--- config.mk ---
export PLATFORM = ihp-sg13g2
export DESIGN_NAME = rv_prefetch
export DESIGN_NICKNAME = d
export VERILOG_FILES = /design/src/rtl/rv_prefetch_pkg.sv /design/src/rtl/rv_prefetch_sync_fifo.sv /design/src/rtl/rv_prefetch.sv
export SDC_FILE = /design/constraint.sdc
export NUM_CORES = 1
export LEC_CHECK = 0
export BUFFER_PORTS_ARGS = -buffer_cell sg13g2_buf_2
export CORE_MARGIN = 20
export CORE_UTILIZATION = 60
export CTS_CLUSTER_DIAMETER = 60
export DETAILED_ROUTE_END_ITERATION = 8
export PLACE_DENSITY = 0.86
export REMOVE_ABC_BUFFERS = 1
export SLEW_MARGIN = 0
export SYNTH_ARGS = -nofsm -noshare
export SYNTH_HDL_FRONTEND = slang
export SYNTH_SLANG_ARGS = --single-unit
--- constraint.sdc ---
create_clock -name clk -period 2.7 [get_ports clk]
set_clock_uncertainty 0.2 [all_clocks]
set_input_delay 0.27 -clock clk [delete_from_list [all_inputs] [get_ports clk]]
set_output_delay 0.27 -clock clk [all_outputs]
set_load 0.01 [all_outputs]
--- src/rtl/rv_prefetch_pkg.sv ---
// Shared constants and helpers for the instruction prefetch unit.
// No logic of its own; pure compile-time definitions.
// Entry layout is {pc, inst, fault}, fault in bit 0.
package rv_prefetch_pkg;

  // Size of one instruction word in bytes; sequential fetch stride.
  localparam int unsigned ISA_INST_SIZE = 4;

  // Architectural reset vector: first fetch address out of reset.
  localparam logic [31:0] ISA_RVEC = 32'h0000_0080;

  // Width of one queue entry {pc, inst, fault} for a given XLEN.
  function automatic int unsigned entry_width(input int unsigned xlen);
    return 2 * xlen + 1;
  endfunction

endpackage

--- src/rtl/rv_prefetch_sync_fifo.sv ---
// Generic synchronous FIFO with synchronous clear, head data shown directly.
// Latency: a pushed word is visible at data_o the cycle after the push.
// Backpressure: push when full and pop when empty are ignored; callers track count_o.
module rv_prefetch_sync_fifo #(
  parameter int unsigned Width = 8,
  parameter int unsigned Depth = 4
) (
  input  logic                   clk,
  input  logic                   rst_n,
  input  logic                   clr_i,
  input  logic                   push_i,
  input  logic [Width-1:0]       data_i,
  input  logic                   pop_i,
  output logic [Width-1:0]       data_o,
  output logic [$clog2(Depth):0] count_o
);

  localparam int unsigned AW = (Depth > 1) ? $clog2(Depth) : 1;
  localparam int unsigned CW = $clog2(Depth) + 1;

  logic [Width-1:0] mem_q [Depth];
  logic [AW-1:0]    wr_ptr_q, rd_ptr_q;
  logic [CW-1:0]    cnt_q;
  logic             do_push, do_pop;

  // Pointers wrap explicitly so non-power-of-two depths work too.
  function automatic logic [AW-1:0] ptr_inc(input logic [AW-1:0] p);
    return (p == AW'(Depth - 1)) ? '0 : p + AW'(1);
  endfunction

  assign do_push = push_i && (cnt_q != CW'(Depth));
  assign do_pop  = pop_i && (cnt_q != '0);
  assign data_o  = mem_q[rd_ptr_q];
  assign count_o = cnt_q;

  // Pointer and occupancy bookkeeping; clear acts like reset.
  always_ff @(posedge clk) begin
    if (!rst_n || clr_i) begin
      wr_ptr_q <= '0;
      rd_ptr_q <= '0;
      cnt_q    <= '0;
    end else begin
      if (do_push) wr_ptr_q <= ptr_inc(wr_ptr_q);
      if (do_pop)  rd_ptr_q <= ptr_inc(rd_ptr_q);
      if (do_push && !do_pop) cnt_q <= cnt_q + CW'(1);
      else if (do_pop && !do_push) cnt_q <= cnt_q - CW'(1);
    end
  end

  // Storage array; contents are don't-care until written.
  always_ff @(posedge clk) begin
    if (do_push && !clr_i) mem_q[wr_ptr_q] <= data_i;
  end

endmodule

--- src/rtl/rv_prefetch.sv ---
// Instruction prefetch queue with multiple in-flight fetches and epoch-style flush (RV_PREFETCH_BYPASS_EN adds same-cycle bypass).
// Latency: response visible on inst_* one cycle after fetch_rvalid (zero cycles via bypass when queue empty).
// Backpressure: fetch_req is credit-gated on queue occupancy plus in-flight count; inst_ready pops the head.
module rv_prefetch
  import rv_prefetch_pkg::*;
#(
  parameter int unsigned     Width          = 32,
  parameter int unsigned     Depth          = 4,
  parameter int unsigned     MaxOutstanding = 2,
  parameter logic [Width-1:0] ResetValue    = Width'(ISA_RVEC)
) (
  input  logic             clk,
  input  logic             rst_n,
  output logic             fetch_req,
  output logic [Width-1:0] fetch_addr,
  input  logic             fetch_gnt,
  input  logic             fetch_rvalid,
  input  logic [Width-1:0] fetch_rdata,
  input  logic             fetch_fault,
  output logic             inst_valid,
  output logic [Width-1:0] inst,
  output logic [Width-1:0] inst_pc,
  output logic             inst_fault,
  input  logic             inst_ready,
  input  logic             redirect,
  input  logic [Width-1:0] redirect_pc,
  input  logic             halt
);

  localparam int unsigned EntryW = entry_width(Width);
  localparam int unsigned QCntW  = $clog2(Depth) + 1;
  localparam int unsigned PCntW  = $clog2(MaxOutstanding) + 1;
  localparam int unsigned SumW   = QCntW + 1;

  logic [Width-1:0]  fetch_addr_q, fetch_addr_d;
  logic [PCntW-1:0]  drop_q, drop_d;
  logic              stop_q, stop_d;

  logic [QCntW-1:0]  q_cnt;
  logic [PCntW-1:0]  pc_cnt;
  logic [EntryW-1:0] q_head, q_wdata;
  logic [Width-1:0]  pc_head;
  logic [SumW-1:0]   outstanding;
  logic              q_empty, q_push, q_pop;
  logic              grant, rsp_live, rsp_stale, byp_vld;

  // In-flight requests = live ones (PC FIFO) + stale ones awaiting discard.
  assign outstanding = SumW'(pc_cnt) + SumW'(drop_q);
  assign q_empty     = (q_cnt == '0);

  // Credit check: never issue more than the queue could absorb.
  always_comb begin
    fetch_req = rst_n && !redirect && !halt && !stop_q
             && ((SumW'(q_cnt) + outstanding) < SumW'(Depth))
             && (outstanding < SumW'(MaxOutstanding));
  end

  assign fetch_addr = fetch_addr_q;
  assign grant      = fetch_req && fetch_gnt;
  // A response during a redirect belongs to the old stream and is dropped.
  assign rsp_stale  = fetch_rvalid && (drop_q != '0);
  assign rsp_live   = fetch_rvalid && (drop_q == '0) && !redirect;

`ifdef RV_PREFETCH_BYPASS_EN
  assign byp_vld = q_empty && rsp_live;
`else
  assign byp_vld = 1'b0;
`endif

  // A bypassed entry that is consumed immediately never enters the queue.
  assign q_push  = rsp_live && !(byp_vld && inst_ready);
  assign q_pop   = !q_empty && inst_ready && !redirect;
  assign q_wdata = {pc_head, fetch_rdata, fetch_fault};

  rv_prefetch_sync_fifo #(
    .Width (EntryW),
    .Depth (Depth)
  ) u_inst_q (
    .clk     (clk),
    .rst_n   (rst_n),
    .clr_i   (redirect),
    .push_i  (q_push),
    .data_i  (q_wdata),
    .pop_i   (q_pop),
    .data_o  (q_head),
    .count_o (q_cnt)
  );

  rv_prefetch_sync_fifo #(
    .Width (Width),
    .Depth (MaxOutstanding)
  ) u_pc_fifo (
    .clk     (clk),
    .rst_n   (rst_n),
    .clr_i   (redirect),
    .push_i  (grant),
    .data_i  (fetch_addr_q),
    .pop_i   (rsp_live),
    .data_o  (pc_head),
    .count_o (pc_cnt)
  );

  // Head presentation: queue head first, otherwise the bypassed response; zero when idle.
  always_comb begin
    inst_valid = 1'b0;
    inst       = '0;
    inst_pc    = '0;
    inst_fault = 1'b0;
    if (!q_empty) begin
      inst_valid = 1'b1;
      inst_pc    = q_head[2*Width:Width+1];
      inst       = q_head[Width:1];
      inst_fault = q_head[0];
    end else if (byp_vld) begin
      inst_valid = 1'b1;
      inst_pc    = pc_head;
      inst       = fetch_rdata;
      inst_fault = fetch_fault;
    end
  end

  // Next-state for fetch address, stale-response counter and fault stop.
  always_comb begin
    fetch_addr_d = fetch_addr_q;
    drop_d       = drop_q;
    stop_d       = stop_q;
    if (grant) fetch_addr_d = fetch_addr_q + Width'(ISA_INST_SIZE);
    if (rsp_stale) drop_d = drop_q - PCntW'(1);
    if (rsp_live && fetch_fault) stop_d = 1'b1;
    if (redirect) begin
      fetch_addr_d = redirect_pc & ~Width'(3);
      // Everything still in flight, minus a response landing now, is stale.
      drop_d       = PCntW'(outstanding - SumW'(fetch_rvalid));
      stop_d       = 1'b0;
    end
  end

  // Control state registers.
  always_ff @(posedge clk) begin
    if (!rst_n) begin
      fetch_addr_q <= ResetValue;
      drop_q       <= '0;
      stop_q       <= 1'b0;
    end else begin
      fetch_addr_q <= fetch_addr_d;
      drop_q       <= drop_d;
      stop_q       <= stop_d;
    end
  end

endmodule

; After elaboration in Yosys (flattened, before gate mapping)
; Memory sizes are Yosys's and may differ from the RTL's. A register that Yosys moved wholly into a read port is not among the register bits.
; Cells that the tools add are included.
[classes]
n_addsub = 13
n_lt_le_gt_ge = 2
eq_ne = 4
muxes = 24
n_bitwise = 1
n_reduce_logical = 42
[ops]
columns = operator, count
row1 = $mux W32, 4
row2 = $add A32 B3 Y32 const B, 1
row3 = $logic_and A1 B1 Y1, 22
row4 = $mux W2, 8
row5 = $reduce_bool A2 Y1, 6
row6 = $mux W1, 10
row7 = $logic_not A1 Y1, 9
row8 = $add A2 B1 Y2 const B, 3
row9 = $mux W3, 2
row10 = $add A3 B3 Y4, 1
row11 = $eq A2 B2 Y1 const B, 2
row12 = $lt A4 B3 Y1 const B, 1
row13 = $sub A2 B1 Y2 const B, 2
row14 = $add A2 B2 Y3, 1
row15 = $add A3 B1 Y3 const B, 1
row16 = $logic_not A3 Y1, 1
row17 = $lt A3 B2 Y1 const B, 1
row18 = $ne A3 B3 Y1 const B, 1
row19 = $reduce_bool A3 Y1, 1
row20 = $sub A3 B1 Y3 const B, 1
row21 = $add A1 B1 Y1 const B, 2
row22 = $logic_not A2 Y1, 1
row23 = $ne A2 B2 Y1 const B, 1
row24 = $reduce_or A2 Y1, 1
row25 = other kinds (3), 3
[totals]
ff_bits = 46
ram_bits = 324
input_bits = 72
out_inout_bits = 99
word_cells = 98
mem_count = 2
[mem_list]
columns = memory, words, word_bits, read_ports, rd_ports_with_merged_regs, wr, line_no
row1 = u_inst_q.mem_q, 4, 65, 1, 1, 1, rv_prefetch_sync_fifo.sv:21  ; logic [Width-1:0] mem_q [Depth];
row2 = u_pc_fifo.mem_q, 2, 32, 1, 1, 1, rv_prefetch_sync_fifo.sv:21

; Depth between registers and ports, before layout
[depth]
ltp_word = 12
mapped_depth = 10
mapped_depth_nobuf = 5

; Modules after synthesis
; From an unflattened synthesis, not the netlist that was laid out.
[hier_totals]
cells_unflattened = 1252
hier_area_um2 = 32027.4
[modules_own_cells]
columns = module, instances, cells_each, area_per_inst_um2, seq_area_each_um2
row1 = rv_prefetch_sync_fifo (u_inst_q), 1, 697, 21818.2, 13178.0
row2 = rv_prefetch_sync_fifo (u_pc_fifo), 1, 202, 5526.7, 3380.2
row3 = rv_prefetch, 1, 353, 4682.6, 1616.6

; Worst setup path before layout
; OpenSTA, ideal clock, no wires.
[synth_path]
path_type = reg-to-output
startpoint = register (tool-made name)
endpoint = output port inst[0]
t_arrival_ps = 1117
required_time_ps = 2230
path_slack_ps = 1113
path_stages_with_launch = 5
path_buffers = 2
cell_sequence = dfrbpq_1 > buf_1 > buf_1 > mux4_1 > and2_1
[synth_lines]
columns = element, line_no
row1 = "end, declared", rv_prefetch.sv:21  ; output logic [Width-1:0] inst,

==> metrics.txt <==
Final min period=2.30 ns; data arrival time of the critical path=1.83 ns; period utilization=0.852; core box area=50300 um2; antenna violations before repair=0; CTS Buffer Depth=3; nets=2141; Die H=266 um; RSZ-0062 raised after global routing=no; GPL Wtd Cong=0.538; DPL Wire Length=43400 um; Leak=1060 nW; Startpoint Class=register; TritonCTS buffer count=56; later-pin clock latency in the skew report=0.33 ns; Pwr Total=13.7 mW; Simple-Gate Fraction of Synth Area=0.106; max cap viols=0; starting density of the core=0.608; Tightest Hold Check Type=in -> reg; portion of netlist area occupied by mux cells=0.193; most frequent cells in the layout=dfrbpq_1, tiehi, mux2_1; post-synthesis compound-gate area fraction=0.0727; vias in the first global route=12929; combinational family with the most area after synthesis=multiplexers; pins over their fanout limit=0; post-synthesis xor/xnor area fraction=0.0114; Slew Viols, Final=0; cells on worst reg2reg path=8; GRT overflow=0; status=complete, no violations; vias=12407; CTS HTree Levels=3; CTS tree=built; Critical R2R Launch=u_pc_fifo.count_o[0]$_SDFFE_PP0P_; Max-Slew Margin vs Limit=0.819; fin cells=2077; synthesized cell area=30600 um2; FF-to-FF End=fetch_addr[12]$_SDFFE_PN0P_; Worst VDD drop=30.3 mV; fillers=1871; Detailed Route WL=60600 um; clock slew at reported path FFs=0.03 ns; Worst Hold Depth=3; share of layout cells above drive strength 1=0.120; critical path required time=2.23 ns; Synth Warn #=1; ys flop type=dfrbpq_1; kind of critical path=reg -> out; chip width=266 um; Synth Register Bits=359; FF-to-FF setup slack=0.62 ns; DRC Markers=0; 1st-pass router iterations=5; antenna viol nets, final=0; # Taps=0; WHS Endpoint=fetch_addr[27]$_SDFFE_PN0P_; Worst Max-Slew Pin Slew=0.453 ns; Final setup viols=0; die area=70700 um2; clock sinks=359; area growth from synthesis to final layout=24.8%; min-delay src=redirect; Yosys cell types=37; placed inst area=34700 um2; final hold viol count=0; WL/cell=29.2 um; Root Driver=buf_8; post-synthesis sequential area ratio=0.575; endpoint type of the worst setup path=output pin; IO Port Bufs=164; Post-Place Cells=1949; drt via density=5.97; Cell Pwr Density=358 nW/um2; num rows=59; DRT iter0 DRCs=760; Mapped Cells=1401; # IOs=171; CTS resizes=0; Max Fclk=435 MHz; Synth Area per Inst=21.8 um2; largest net degree at the start of global routing=9; first-pass GRT wire length=92700 um; fin area=38200 um2; GR Util All Layers=0.112; Worst Path Max Fanout=8
[final cells by class]
class                      instances  area (um2)  share of cell area
timing repair buffer             376        3630              0.0949
sequential                       359       17600               0.460
clock buffer                      59        2460              0.0644
antenna                            1        5.44            0.000142
multi-input combinational        892       11700               0.307
clock inverter                     6        38.1            0.000997
inverter                          21         114             0.00299
tie                              363        2630              0.0690
[cell families (layout without fill, tap and decap cells)]
kind of cell	count (synthesis)	after routing
and+or+nand+nor	372	372
DFF	359	359
muxes	256	256
AOI/OAI and AO/OA	240	240
buffers and inverters	148	462
xor gates and xnor gates	24	24
other	2	364
[report_power, final]
| group | internal, mW | switching (mW) | total, mW |
|---|---|---|---|
| logic | 0.591 | 0.490 | 1.08 |
| registers | 7.92 | 0.220 | 8.14 |
| clock network | 2.90 | 1.55 | 4.45 |
[worst max-delay path: stages, from the launching register on]
cell      delay (ns)
dfrbpq_1        0.34
buf_2           0.26
buf_1           0.38
mux4_1          0.34
and2_1          0.10
buf_2           0.09
[metrics by stage]
step	setup slack [ns]	setup TNS (ns)	util	hold WS, ns
after CTS	0.385	0	0.759	0.00256
after global routing	0.310	0	0.759	0.00125
final	0.400	0	0.759	0.0439
after global placement	0.521	0	0.689	0.0702
after detailed placement	0.506	0	0.689	0.0767
after floorplan	-1.83	-318.23	-	0.0617
[sequential cells by signal, summed over array words and instances (netlist names), 2 cells and up, named ones only]
signal             count
u_inst_q.count_o       3
u_pc_fifo.count_o      2
fetch_addr            30
u_inst_q.wr_ptr_q      2
u_pc_fifo.mem_q       60
u_inst_q.rd_ptr_q      2
drop_q                 2
u_inst_q.mem_q       252
[layer usage]
layer | vias to the layer above | track usage | wire [um]
Metal4 | 4 | 0.00283 | 2540
Metal2 | 5709 | 0.292 | 32700
Metal5 | - | 0 | 30
Metal1 | 6292 | - | -
Metal3 | 402 | 0.166 | 25300
[worst max path at each step]
| stage | start | to | slack [ns] |
|---|---|---|---|
| 2_1_floorplan | fetch_rvalid | u_inst_q.mem_q[2][35]$_DFFE_PP_ | -1.83 |
| 3_3_place_gp | redirect | u_inst_q.mem_q[3][2]$_DFFE_PP_ | 0.52 |
| 3_5_place_dp | redirect | u_inst_q.mem_q[3][23]$_DFFE_PP_ | 0.51 |
| 4_1_cts | register | inst[6] | 0.39 |
| 5_1_grt | register | inst_pc[13] | 0.31 |
| 6_report | register | inst[2] | 0.40 |
[cells in the mapped netlist (11+ instances only)]
master	count	area [um2]
inv_1	21	114
nor2_1	53	385
nor3_1	21	191
buf_1	59	428
and2_1	67	608
o21ai_1	126	1140
nor2b_1	36	327
dfrbpq_1	359	17600
nor4_1	19	207
mux2_1	191	3470
xnor2_1	22	319
mux4_1	63	2400
a21oi_1	97	880
nand3_1	19	172
nand4_1	11	120
buf_2	51	463
nand2_1	111	806
buf_4	16	232
[repair_timing]
item | 4_1_cts | 5_1_grt
endpoints found under the hold margin | 160 | 0
hold buffers | 62 | 0
setup buffers | 0 | 0
Note: power is estimated with default switching activity, not from simulation.
